`config.mk`:
```
export PLATFORM = asap7
export DESIGN_NAME = udp_loop_perf_tester
export DESIGN_NICKNAME = d
export VERILOG_FILES = /design/src/rtl/udp_perf_pkg.sv /design/src/rtl/udp_perf_checker.sv /design/src/rtl/udp_loop_perf_tester.sv
export SDC_FILE = /design/constraint.sdc
export NUM_CORES = 2
export LEC_CHECK = 0
export BUFFER_PORTS_ARGS = -buffer_cell BUFx2_ASAP7_75t_R
export CAP_MARGIN = 10
export CORE_AREA = 1.2 1.2 50.2 50.4
export CORNER = TC
export DETAILED_ROUTE_END_ITERATION = 10
export DIE_AREA = 0 0 51.4 51.6
export PLACE_DENSITY = 0.47
export SLEW_MARGIN = 25
export SYNTH_ARGS = -nofsm -noshare
export SYNTH_HDL_FRONTEND = slang
export SYNTH_SLANG_ARGS = --single-unit
```
`constraint.sdc`:
```
# times in ps, capacitances in fF
create_clock -name clk -period 2400 [get_ports clk]
set_input_delay 360 -clock clk [delete_from_list [all_inputs] [get_ports clk]]
set_output_delay 360 -clock clk [all_outputs]
set_load 2 [all_outputs]
```
`src/rtl/udp_perf_pkg.sv`:
```
// Shared types and pattern helper for the UDP/CMAC loop performance tester.
package udp_perf_pkg;

  typedef enum logic [1:0] {
    IDLE = 2'd0,
    SEND = 2'd1,
    GAP  = 2'd2,
    DONE = 2'd3
  } gen_state_t;

  localparam int unsigned PAT_WORD_W = 32;

  // One 32-bit pattern word: packet sequence in the upper half, beat index in the lower.
  function automatic logic [PAT_WORD_W-1:0] pat_word(input logic [15:0] seq, input logic [15:0] beat);
    return {seq, beat};
  endfunction

endpackage

```
`src/rtl/udp_perf_checker.sv`:
```
// Loopback checker: compares the RX stream against the expected pattern,
// resynchronises on every tlast and keeps the RX-side statistics.
// Optional: PERF_LATENCY_EN masks the first-beat timestamp and tracks round-trip latency.
module udp_perf_checker #(
  parameter int unsigned DATA_WIDTH = 512,
  parameter int unsigned CNT_WIDTH  = 32
) (
  input  logic                  clk,
  input  logic                  reset,
  input  logic                  clear,
  input  logic [15:0]           beats,
  input  logic                  rx_beat,
  input  logic                  rx_last,
  input  logic [DATA_WIDTH-1:0] rx_data,
  input  logic [CNT_WIDTH-1:0]  now,
  output logic [CNT_WIDTH-1:0]  rx_pkt_cnt,
  output logic [CNT_WIDTH-1:0]  err_pkt_cnt,
  output logic [CNT_WIDTH-1:0]  rx_beat_cnt,
  output logic [CNT_WIDTH-1:0]  rx_cycle_cnt,
  output logic                  rx_cycle_full,
  output logic [CNT_WIDTH-1:0]  lat_min,
  output logic [CNT_WIDTH-1:0]  lat_max
);
  import udp_perf_pkg::*;

  logic [15:0]           exp_seq;
  logic [15:0]           exp_beat;
  logic                  pkt_bad;
  logic                  beat_bad;
  logic                  rx_started;
  logic [DATA_WIDTH-1:0] exp_data;
  logic [DATA_WIDTH-1:0] cmp_mask;
  logic [CNT_WIDTH-1:0]  live_cyc;
  logic [CNT_WIDTH-1:0]  live_next;
  logic                  live_ovf;
  logic                  live_ovf_next;

  // Expected beat and per-beat error decision (data mismatch or tlast on the wrong beat).
  always_comb begin
    exp_data = '0;
    cmp_mask = '1;
    for (int unsigned i = 0; i < DATA_WIDTH / PAT_WORD_W; i++)
      exp_data[i*PAT_WORD_W +: PAT_WORD_W] = pat_word(exp_seq, exp_beat);
`ifdef PERF_LATENCY_EN
    if (exp_beat == '0) cmp_mask[63:32] = '0;
`endif
    beat_bad = (((rx_data ^ exp_data) & cmp_mask) != '0) ||
               (rx_last != (exp_beat == beats - 16'd1));
  end

  // Running cycle count since the first RX beat; committed to rx_cycle_cnt at each tlast.
  always_comb begin
    live_next     = CNT_WIDTH'(1);
    live_ovf_next = live_ovf;
    if (rx_started) begin
      if (live_cyc == '1) begin
        live_next     = live_cyc;
        live_ovf_next = 1'b1;
      end else begin
        live_next = live_cyc + CNT_WIDTH'(1);
      end
    end
  end

  // RX tracking state and saturating statistics.
  always_ff @(posedge clk or posedge reset) begin
    if (reset) begin
      exp_seq       <= '0;
      exp_beat      <= '0;
      pkt_bad       <= 1'b0;
      rx_started    <= 1'b0;
      live_cyc      <= '0;
      live_ovf      <= 1'b0;
      rx_pkt_cnt    <= '0;
      err_pkt_cnt   <= '0;
      rx_beat_cnt   <= '0;
      rx_cycle_cnt  <= '0;
      rx_cycle_full <= 1'b0;
    end else if (clear) begin
      exp_seq       <= '0;
      exp_beat      <= '0;
      pkt_bad       <= 1'b0;
      rx_started    <= 1'b0;
      live_cyc      <= '0;
      live_ovf      <= 1'b0;
      rx_pkt_cnt    <= '0;
      err_pkt_cnt   <= '0;
      rx_beat_cnt   <= '0;
      rx_cycle_cnt  <= '0;
      rx_cycle_full <= 1'b0;
    end else begin
      if (rx_started || rx_beat) begin
        rx_started <= 1'b1;
        live_cyc   <= live_next;
        live_ovf   <= live_ovf_next;
      end
      if (rx_beat) begin
        if (rx_beat_cnt != '1) rx_beat_cnt <= rx_beat_cnt + CNT_WIDTH'(1);
        if (rx_last) begin
          if (rx_pkt_cnt != '1) rx_pkt_cnt <= rx_pkt_cnt + CNT_WIDTH'(1);
          if ((pkt_bad || beat_bad) && (err_pkt_cnt != '1))
            err_pkt_cnt <= err_pkt_cnt + CNT_WIDTH'(1);
          // Resync to the received sequence so a single drop costs a single error.
          exp_seq      <= rx_data[31:16] + 16'd1;
          exp_beat     <= '0;
          pkt_bad      <= 1'b0;
          rx_cycle_cnt <= live_next;
          if (live_ovf_next) rx_cycle_full <= 1'b1;
        end else begin
          exp_beat <= exp_beat + 16'd1;
          pkt_bad  <= pkt_bad || beat_bad;
        end
      end
    end
  end

`ifdef PERF_LATENCY_EN
  logic [CNT_WIDTH-1:0] lat_now;
  assign lat_now = CNT_WIDTH'(32'(now) - rx_data[63:32]);

  // Min/max round-trip latency measured on every first beat.
  always_ff @(posedge clk or posedge reset) begin
    if (reset) begin
      lat_min <= '0;
      lat_max <= '0;
    end else if (clear) begin
      lat_min <= '1;
      lat_max <= '0;
    end else if (rx_beat && (exp_beat == '0)) begin
      if (lat_now < lat_min) lat_min <= lat_now;
      if (lat_now > lat_max) lat_max <= lat_now;
    end
  end
`else
  logic unused_now;
  assign unused_now = ^now;
  assign lat_min    = '0;
  assign lat_max    = '0;
`endif

endmodule

```
`src/rtl/udp_loop_perf_tester.sv`:
```
// AXI-Stream pattern generator with loopback checker and performance counters
// for UDP/CMAC loop tests. Optional build macro: PERF_LATENCY_EN (timestamp in
// first-beat bits [63:32] and round-trip latency tracking).
module udp_loop_perf_tester #(
  parameter int unsigned DATA_WIDTH = 512,
  parameter int unsigned KEEP_WIDTH = DATA_WIDTH / 8,
  parameter int unsigned CNT_WIDTH  = 32
) (
  input  logic                  clk,
  input  logic                  reset,
  input  logic                  cfg_start,
  input  logic                  cfg_stop,
  input  logic [15:0]           cfg_pkt_beats,
  input  logic [15:0]           cfg_pkt_gap,
  input  logic [CNT_WIDTH-1:0]  cfg_pkt_num,
  output logic                  tx_axis_tvalid,
  input  logic                  tx_axis_tready,
  output logic                  tx_axis_tlast,
  output logic [DATA_WIDTH-1:0] tx_axis_tdata,
  output logic [KEEP_WIDTH-1:0] tx_axis_tkeep,
  output logic                  tx_axis_tuser,
  input  logic                  rx_axis_tvalid,
  output logic                  rx_axis_tready,
  input  logic                  rx_axis_tlast,
  input  logic [DATA_WIDTH-1:0] rx_axis_tdata,
  input  logic [KEEP_WIDTH-1:0] rx_axis_tkeep,
  input  logic                  rx_axis_tuser,
  output logic                  busy,
  output logic [CNT_WIDTH-1:0]  tx_pkt_cnt,
  output logic [CNT_WIDTH-1:0]  rx_pkt_cnt,
  output logic [CNT_WIDTH-1:0]  err_pkt_cnt,
  output logic [CNT_WIDTH-1:0]  tx_beat_cnt,
  output logic [CNT_WIDTH-1:0]  rx_beat_cnt,
  output logic [CNT_WIDTH-1:0]  tx_cycle_cnt,
  output logic [CNT_WIDTH-1:0]  rx_cycle_cnt,
  output logic                  tx_cycle_full,
  output logic                  rx_cycle_full,
  output logic [CNT_WIDTH-1:0]  lat_min,
  output logic [CNT_WIDTH-1:0]  lat_max
);
  import udp_perf_pkg::*;

  gen_state_t           state;
  logic [15:0]          beats_q;
  logic [15:0]          gap_q;
  logic [15:0]          gap_cnt;
  logic [15:0]          pkt_seq;
  logic [15:0]          beat_idx;
  logic [CNT_WIDTH-1:0] num_q;
  logic                 stop_pend;
  logic                 tx_started;
  logic                 tx_hs;
  logic                 last_beat;
  logic                 start_ok;
  logic                 count_done;
  logic                 unused_rx;

  assign tx_hs      = tx_axis_tvalid && tx_axis_tready;
  assign last_beat  = (beat_idx == beats_q - 16'd1);
  assign start_ok   = cfg_start && (state == IDLE);
  assign count_done = (num_q != '0) && (tx_pkt_cnt + CNT_WIDTH'(1) == num_q);
  assign unused_rx  = ^{rx_axis_tkeep, rx_axis_tuser};

  assign busy           = (state != IDLE);
  assign tx_axis_tvalid = (state == SEND);
  assign tx_axis_tlast  = (state == SEND) && last_beat;
  assign tx_axis_tkeep  = (state == SEND) ? '1 : '0;
  assign tx_axis_tuser  = 1'b0;

`ifdef PERF_LATENCY_EN
  logic [CNT_WIDTH-1:0] ts;
  logic [CNT_WIDTH-1:0] ts_hold;

  // Free-running timestamp; the copy on the wire freezes while a first beat waits for tready.
  always_ff @(posedge clk or posedge reset) begin
    if (reset) begin
      ts      <= '0;
      ts_hold <= '0;
    end else begin
      ts <= ts + CNT_WIDTH'(1);
      if (!(tx_axis_tvalid && (beat_idx == '0) && !tx_axis_tready)) ts_hold <= ts;
    end
  end
`endif

  // TX beat contents: replicated pattern word, zero when not sending.
  always_comb begin
    tx_axis_tdata = '0;
    if (state == SEND) begin
      for (int unsigned i = 0; i < DATA_WIDTH / PAT_WORD_W; i++)
        tx_axis_tdata[i*PAT_WORD_W +: PAT_WORD_W] = pat_word(pkt_seq, beat_idx);
`ifdef PERF_LATENCY_EN
      if (beat_idx == '0) tx_axis_tdata[63:32] = 32'(ts_hold);
`endif
    end
  end

  // Generator FSM: beat/packet sequencing, inter-packet gap, stop and count termination.
  always_ff @(posedge clk or posedge reset) begin
    if (reset) begin
      state     <= IDLE;
      beats_q   <= 16'd1;
      gap_q     <= '0;
      num_q     <= '0;
      gap_cnt   <= '0;
      pkt_seq   <= '0;
      beat_idx  <= '0;
      stop_pend <= 1'b0;
    end else begin
      case (state)
        IDLE: begin
          if (start_ok) begin
            beats_q   <= (cfg_pkt_beats == '0) ? 16'd1 : cfg_pkt_beats;
            gap_q     <= cfg_pkt_gap;
            num_q     <= cfg_pkt_num;
            pkt_seq   <= '0;
            beat_idx  <= '0;
            stop_pend <= 1'b0;
            state     <= SEND;
          end
        end
        SEND: begin
          if (cfg_stop) stop_pend <= 1'b1;
          if (tx_hs) begin
            if (last_beat) begin
              beat_idx <= '0;
              pkt_seq  <= pkt_seq + 16'd1;
              if (stop_pend || cfg_stop || count_done) begin
                state <= DONE;
              end else if (gap_q != '0) begin
                gap_cnt <= gap_q;
                state   <= GAP;
              end
            end else begin
              beat_idx <= beat_idx + 16'd1;
            end
          end
        end
        GAP: begin
          gap_cnt <= gap_cnt - 16'd1;
          if (cfg_stop || stop_pend) state <= DONE;
          else if (gap_cnt == 16'd1) state <= SEND;
        end
        DONE:    state <= IDLE;
        default: state <= IDLE;
      endcase
    end
  end

  // TX statistics; the cycle counter runs from the first handshake until DONE.
  always_ff @(posedge clk or posedge reset) begin
    if (reset) begin
      tx_pkt_cnt    <= '0;
      tx_beat_cnt   <= '0;
      tx_cycle_cnt  <= '0;
      tx_cycle_full <= 1'b0;
      tx_started    <= 1'b0;
    end else if (start_ok) begin
      tx_pkt_cnt    <= '0;
      tx_beat_cnt   <= '0;
      tx_cycle_cnt  <= '0;
      tx_cycle_full <= 1'b0;
      tx_started    <= 1'b0;
    end else begin
      if (tx_hs && (tx_beat_cnt != '1)) tx_beat_cnt <= tx_beat_cnt + CNT_WIDTH'(1);
      if (tx_hs && last_beat && (tx_pkt_cnt != '1)) tx_pkt_cnt <= tx_pkt_cnt + CNT_WIDTH'(1);
      if (((state == SEND) || (state == GAP)) && (tx_started || tx_hs)) begin
        tx_started <= 1'b1;
        if (tx_cycle_cnt == '1) tx_cycle_full <= 1'b1;
        else                    tx_cycle_cnt  <= tx_cycle_cnt + CNT_WIDTH'(1);
      end
    end
  end

  // RX side is always ready once out of reset.
  always_ff @(posedge clk or posedge reset) begin
    if (reset) rx_axis_tready <= 1'b0;
    else       rx_axis_tready <= 1'b1;
  end

  udp_perf_checker #(
    .DATA_WIDTH (DATA_WIDTH),
    .CNT_WIDTH  (CNT_WIDTH)
  ) u_checker (
    .clk           (clk),
    .reset         (reset),
    .clear         (start_ok),
    .beats         (beats_q),
    .rx_beat       (rx_axis_tvalid && rx_axis_tready),
    .rx_last       (rx_axis_tlast),
    .rx_data       (rx_axis_tdata),
`ifdef PERF_LATENCY_EN
    .now           (ts),
`else
    .now           ('0),
`endif
    .rx_pkt_cnt    (rx_pkt_cnt),
    .err_pkt_cnt   (err_pkt_cnt),
    .rx_beat_cnt   (rx_beat_cnt),
    .rx_cycle_cnt  (rx_cycle_cnt),
    .rx_cycle_full (rx_cycle_full),
    .lat_min       (lat_min),
    .lat_max       (lat_max)
  );

endmodule

```
### After elaboration in Yosys (flattened, before gate mapping)

Cells that the tools add are included.

| word-level totals | value |
|---|---|
| register bits after elaboration | 410 |
| bits of input ports | 648 |
| output and inout port bits | 871 |
| logic and storage cells | 187 |

| operators by class | value |
|---|---|
| $add $sub $neg | 13 |
| eq/ne operators | 24 |
| multiplexer cells | 75 |
| bitwise logic cells | 1 |
| reduce and logical (&&, ||, !) cells | 49 |

Operator list:

| operator | number |
|---|---|
| $mux 32 | 25 |
| $mux 512 | 1 |
| $reduce_bool 512->1 | 1 |
| $xor 512x512->512 | 1 |
| $mux 16 | 16 |
| $add 32x1->32 const B | 7 |
| $ne 32x32->1 const B | 5 |
| $pmux 16 s2 | 3 |
| $add 16x1->16 const B | 4 |
| $eq 32x32->1 const B | 2 |
| $mux 64 | 1 |
| $eq 16x16->1 | 2 |
| $eq 32x32->1 | 1 |
| $reduce_bool 32->1 | 1 |
| $sub 16x1->16 const B | 2 |
| $reduce_bool 2->1 | 14 |
| $mux 1 | 20 |
| $eq 16x1->1 const B | 1 |
| $logic_not 16->1 | 1 |
| $reduce_bool 16->1 | 1 |
| $reduce_and 3->1 | 5 |
| $mux 2 | 7 |
| $logic_and 1x1->1 | 10 |
| $reduce_and 2->1 | 5 |
| other kinds (13) | 26 |

### Depth between registers and ports, before layout

| logic depth | value |
|---|---|
| depth after elaboration | 10 |
| depth in mapped cells | 14 |
| mapped depth without buffers | 9 |

### Cells and area by module

From an unflattened synthesis, not the netlist that was laid out.

| unflattened totals | value |
|---|---|
| cells, all modules | 4614 |
| area, all modules | 551.488 µm² |

By module, submodules not included:

| module | instances | cells an instance | area an instance (µm²) | seq. area each (µm²) |
|---|---|---|---|---|
| udp_perf_checker | 1 | 2666 | 319.914 | 74.300 |
| udp_loop_perf_tester | 1 | 1948 | 231.574 | 81.123 |

### Worst setup path before layout

Ideal clock, no wire load.

| path | value |
|---|---|
| path kind | flip-flop to output port |
| start | register state[0] |
| end | output port tx_axis_tlast |
| arrival | 469.6 ps |
| required time | 2040.0 ps |
| setup slack | 1570.4 ps |
| stages on the path, launching flop included | 8 |
| buffers on the path | 2 |
| cell sequence | DFFASRHQNx1 BUFx2 INVx1 NAND2x1 INVx1 AND5x1 AND4x1 BUFx2 |

| on the way | value |
|---|---|
| word-level cells in the longest chain between the ends | 2 |

RTL lines:

| item | line | RTL |
|---|---|---|
| from (decl) | udp_loop_perf_tester.sv:43 | `gen_state_t state;` |
| from (signal assigned) | udp_loop_perf_tester.sv:101 | `state <= IDLE;` |
| from (signal assigned) | udp_loop_perf_tester.sv:119 | `state <= SEND;` |
| from (signal assigned) | udp_loop_perf_tester.sv:129 | `state <= DONE;` |
| $eq 2x1->1 | -- |  |
| net tx_axis_tvalid | udp_loop_perf_tester.sv:16 | `output logic tx_axis_tvalid,` |
| $logic_and 1x1->1 | udp_loop_perf_tester.sv:66 | `assign tx_axis_tlast = (state == SEND) && last_beat;` |
| to (decl) | udp_loop_perf_tester.sv:18 | `output logic tx_axis_tlast,` |

The timed path passes the listed nets, and every way through them passes these cells.

### Worst setup path in the final report

| path | value |
|---|---|
| start | register beats_q[0] |
| end | output port tx_axis_tlast |

| on the way | value |
|---|---|
| word-level cells in the longest chain between the ends | 3 |

RTL lines:

| item | line | RTL |
|---|---|---|
| from (decl) | udp_loop_perf_tester.sv:44 | `logic [15:0] beats_q;` |
| from (signal assigned) | udp_loop_perf_tester.sv:113 | `beats_q <= (cfg_pkt_beats == '0) ? 16'd1 : cfg_pkt_beats;` |
| $sub 16x1->16 | udp_loop_perf_tester.sv:59 | `assign last_beat = (beat_idx == beats_q - 16'd1);` |
| $eq 16x16->1 | udp_loop_perf_tester.sv:59 |  |
| $logic_and 1x1->1 | udp_loop_perf_tester.sv:66 |  |

No other way between the ends.

==> run metrics <==
die width ~51 µm; Final Non-Filler Cells 6206; crit-path most repeated cell XNOR2x2; gp weighted congestion approximately 0.67; Power Density roughly 1900 nW/µm²; DP HPWL about 23000 µm; Leakage around 530 nW; Crit Path Class flop to output pin; CP endpoint kind output pin; vias in the first global route 44654; grt total ovfl 0; net switching power figure roughly 0.57 mW; ys async rst share 100%; nets between 6000 and 7000; Sw Share 45.5%; simple-gate area share of the yosys netlist between 20% and 30%; Max Cap Violations 0; min-delay worst type flop to flop; area fraction in compound gates after synthesis about a fifth; I/O pins 1519; maximum root-to-sink buffer count 3; worst path arrival time between 500 and 600 ps; clk sinks between 400 and 500; R2R depth 10; Area Growth Syn to Fin 17.2%; synthesized flop and latch total 410; n_diodes 0; post-layout minimum cycle time ~930 ps; share of cells above drive strength 1 about two fifths; warnings from Yosys 1; CP cell instances AND4x2, AND3x2, XNOR2x2, XNOR2x2, AND5x1, AND4x1, BUFx2; Chip Height 51.6 µm; RSZ-0062 raised after global routing false; Tcrit/Tclk final 38.7%; Initial Util 23.1%; TritonRoute pass-1 iters 5; CP required 2040 ps; Final setup viols 0; GRT Overall Usage a little under an eighth; Placed Cells approximately 6200; Achievable Freq about 1100 MHz; clk slew on worst S/H paths ~15 ps; pin count of the biggest net entering global routing around 150; Mean Syn Cell Area about 0.12 µm²; synthesized-area fraction occupied by xor and xnor cells approximately 7.1%; Peak VDD IR 0.635 mV; WHS Path Cells 1; CTS tree built; Worst Path Max Fanout 15; combinational share of power between 50% and 60%; Seq/Total Area, Yosys ~28%; Synth Instances about 4600; final total power approximately 1.2 mW; R2R Path End u_checker.err_pkt_cnt[2]; r2r startpoint u_checker.exp_beat[10]; core footprint 2390 µm²; Post-synth top flop DFFASRHQNx1; Critical Path Slowest Stage Cell DFFASRHQNx1; WP buf/inv 1; Worst Setup Start Kind flop; drc violations 0; main combinational cell family by area after synthesis simple AND/OR/NAND/NOR gates; Clock Power Share between 15 and 20%; max_slew headroom between 10% and 20%; row cnt 181; drt total wl about 28000 µm; Syn Std Cell Area 553 µm²; post-route ant nets 0; CTS Buf Count 26; fin. max-slew vios 0; delay-heaviest family, CP simple AND/OR/NAND/NOR gates; htree depth 1; 1st-iter DRT viols approximately 1000; global-route wire length before repair roughly 36000 µm; DR vias around 53000; later-pin clock latency in the skew report between 90 and 100 ps; Reg2Reg Setup Slack ~1700 ps; skew final between 8 and 9 ps; post_cts resized 0; wire length per cell 4.43 µm; Root Driver BUFx16f; setup TNS 0 ps; WHS Endpoint u_checker.rx_cycle_cnt[3]; biggest cell delay along the critical path 99 ps; outcome complete, no violations; Hold Buf Count CTS 0; post-synthesis adder-cell area fraction 0%; Setup Buffers After CTS 0; min-delay src u_checker.rx_cycle_cnt[3]; internal power a little under 0.7 mW; worst-margin pin slew roughly 260 ps; port bufs 1388; die area ~2700 µm²; final hold violation count 0; Seq pwr share about a quarter; Synth cell types slightly above 50; vias per cell between 8 and 9; Final Hold Slack 56.4 ps
-- power groups by stage --
| stage | Combinational [mW] | Sequential, mW | Clock (mW) |
|---|---|---|---|
| finish | 0.735 | 0.301 | 0.206 |
| detailed placement | 0.723 | 0.304 | 0 |
| global placement | 0.721 | 0.304 | 0 |
| CTS | 0.725 | 0.301 | 0.210 |
| floorplan | 0.594 | 0.279 | 0 |
| global route | 0.757 | 0.305 | 0.216 |
-- synth_stat cells (all sizes together), types with 154 or more instances --
library cell  instances  area share (%)
BUF                 844              11
INV                 413             3.3
DFFASRHQN           410              28
AO21                285             4.5
NAND2               257             4.1
OR3                 231             3.7
NOR2                214             3.4
OR4                 184             3.4
OA21                183             3.4
AND3                170             2.7
XNOR2               166             4.8
AND2                163             2.6
OR2                 154             2.4
-- cells by family (layout without fill, tap and decap cells) --
family / after synthesis / in the layout
flops: 410 / 410
simple gates: 1724 / 1724
xor+xnor: 246 / 246
buf+inv: 1257 / 1909
compound gates: 988 / 988
other cells: 2 / 476
-- worst max-delay path by stage --
| stage | startpoint | to | cells past startpoint |
|---|---|---|---|
| global route | beats_q[0] | tx_axis_tlast | 7 |
| floorplan | reset | beats_q[0] | 1 |
| detailed placement | rx_axis_tdata[374] | u_checker.err_pkt_cnt[2] | 10 |
| finish | beats_q[0] | tx_axis_tlast | 7 |
| global placement | rx_axis_tdata[374] | u_checker.err_pkt_cnt[7] | 10 |
| CTS | beats_q[0] | tx_axis_tlast | 7 |
-- layout make-up --
| cell class | instances | area (µm²) |
|---|---|---|
| Tap cell | 453 | 13.2 |
| Sequential cell | 410 | 155 |
| Multi-Input combinational cell | 2958 | 316 |
| Inverter | 413 | 18.2 |
| Clock buffer | 37 | 13.0 |
| Clock inverter | 10 | 1.62 |
| Timing Repair Buffer | 1449 | 109 |
| Tie cell | 476 | 20.8 |
| Fill cell | 11229 | 1740 |
-- worst register-to-register path, stage by stage (launching register included) --
cell and delay (ps):
DFFASRHQNx1 89, BUFx3 52, AND2x2 136, OR4x1 41
OR4x1 40, OR4x1 36, OR5x1 52, OR5x1 59
OR5x1 75, AO21x2 82, OAI22x1 41
-- metal layers --
metal	wire length (µm)	GRT usage, %
M7	0	0
M6	4	0
M5	2650	6.62
M4	4000	6.26
M3	11800	21.4
M2	9060	23.6
-- flip-flops by register name (all words and copies together) (netlist names), 2 cells and up --
| signal | flops |
|---|---|
| beat_idx | 16 |
| gap_q | 16 |
| tx_pkt_cnt | 32 |
| u_checker.live_cyc | 32 |
| beats_q | 16 |
| state | 2 |
| u_checker.exp_beat | 16 |
| u_checker.rx_pkt_cnt | 32 |
| num_q | 32 |
| gap_cnt | 16 |
| u_checker.err_pkt_cnt | 32 |
| tx_beat_cnt | 32 |
| u_checker.exp_seq | 16 |
| u_checker.rx_beat_cnt | 32 |
| u_checker.rx_cycle_cnt | 32 |
| tx_cycle_cnt | 32 |
| pkt_seq | 16 |
-- cells in the final DEF, fill, tap and decap left out, types with 55 or more instances in the layout --
| cell | instances |
|---|---|
| OR4x1 | 182 |
| OR3x1 | 231 |
| DFFASRHQNx1 | 410 |
| OR2x2 | 154 |
| AND3x1 | 168 |
| OAI21x1 | 151 |
| XNOR2x2 | 165 |
| OR5x1 | 105 |
| AOI21x1 | 60 |
| BUFx2 | 1391 |
| NAND2x1 | 255 |
| XOR2x2 | 80 |
| OA21x2 | 183 |
| INVx1 | 408 |
| AND4x1 | 118 |
| AO22x1 | 80 |
| AO21x1 | 284 |
| AND5x1 | 65 |
| NOR2x1 | 214 |
| TIEHIx1 | 411 |
| TIELOx1 | 65 |
| AND2x2 | 163 |
| OAI22x1 | 55 |
-- through the flow --
step	area [µm²]	utilization [%]	worst slack, ps
2_1_floorplan	573	-	486
3_3_place_gp	630	26.3	1511
3_5_place_dp	630	26.4	1510
4_1_cts	645	27.0	1470
5_1_grt	648	27.1	1459
6_report	648	27.1	1472
No activity file was read; power rests on OpenSTA's default activity.
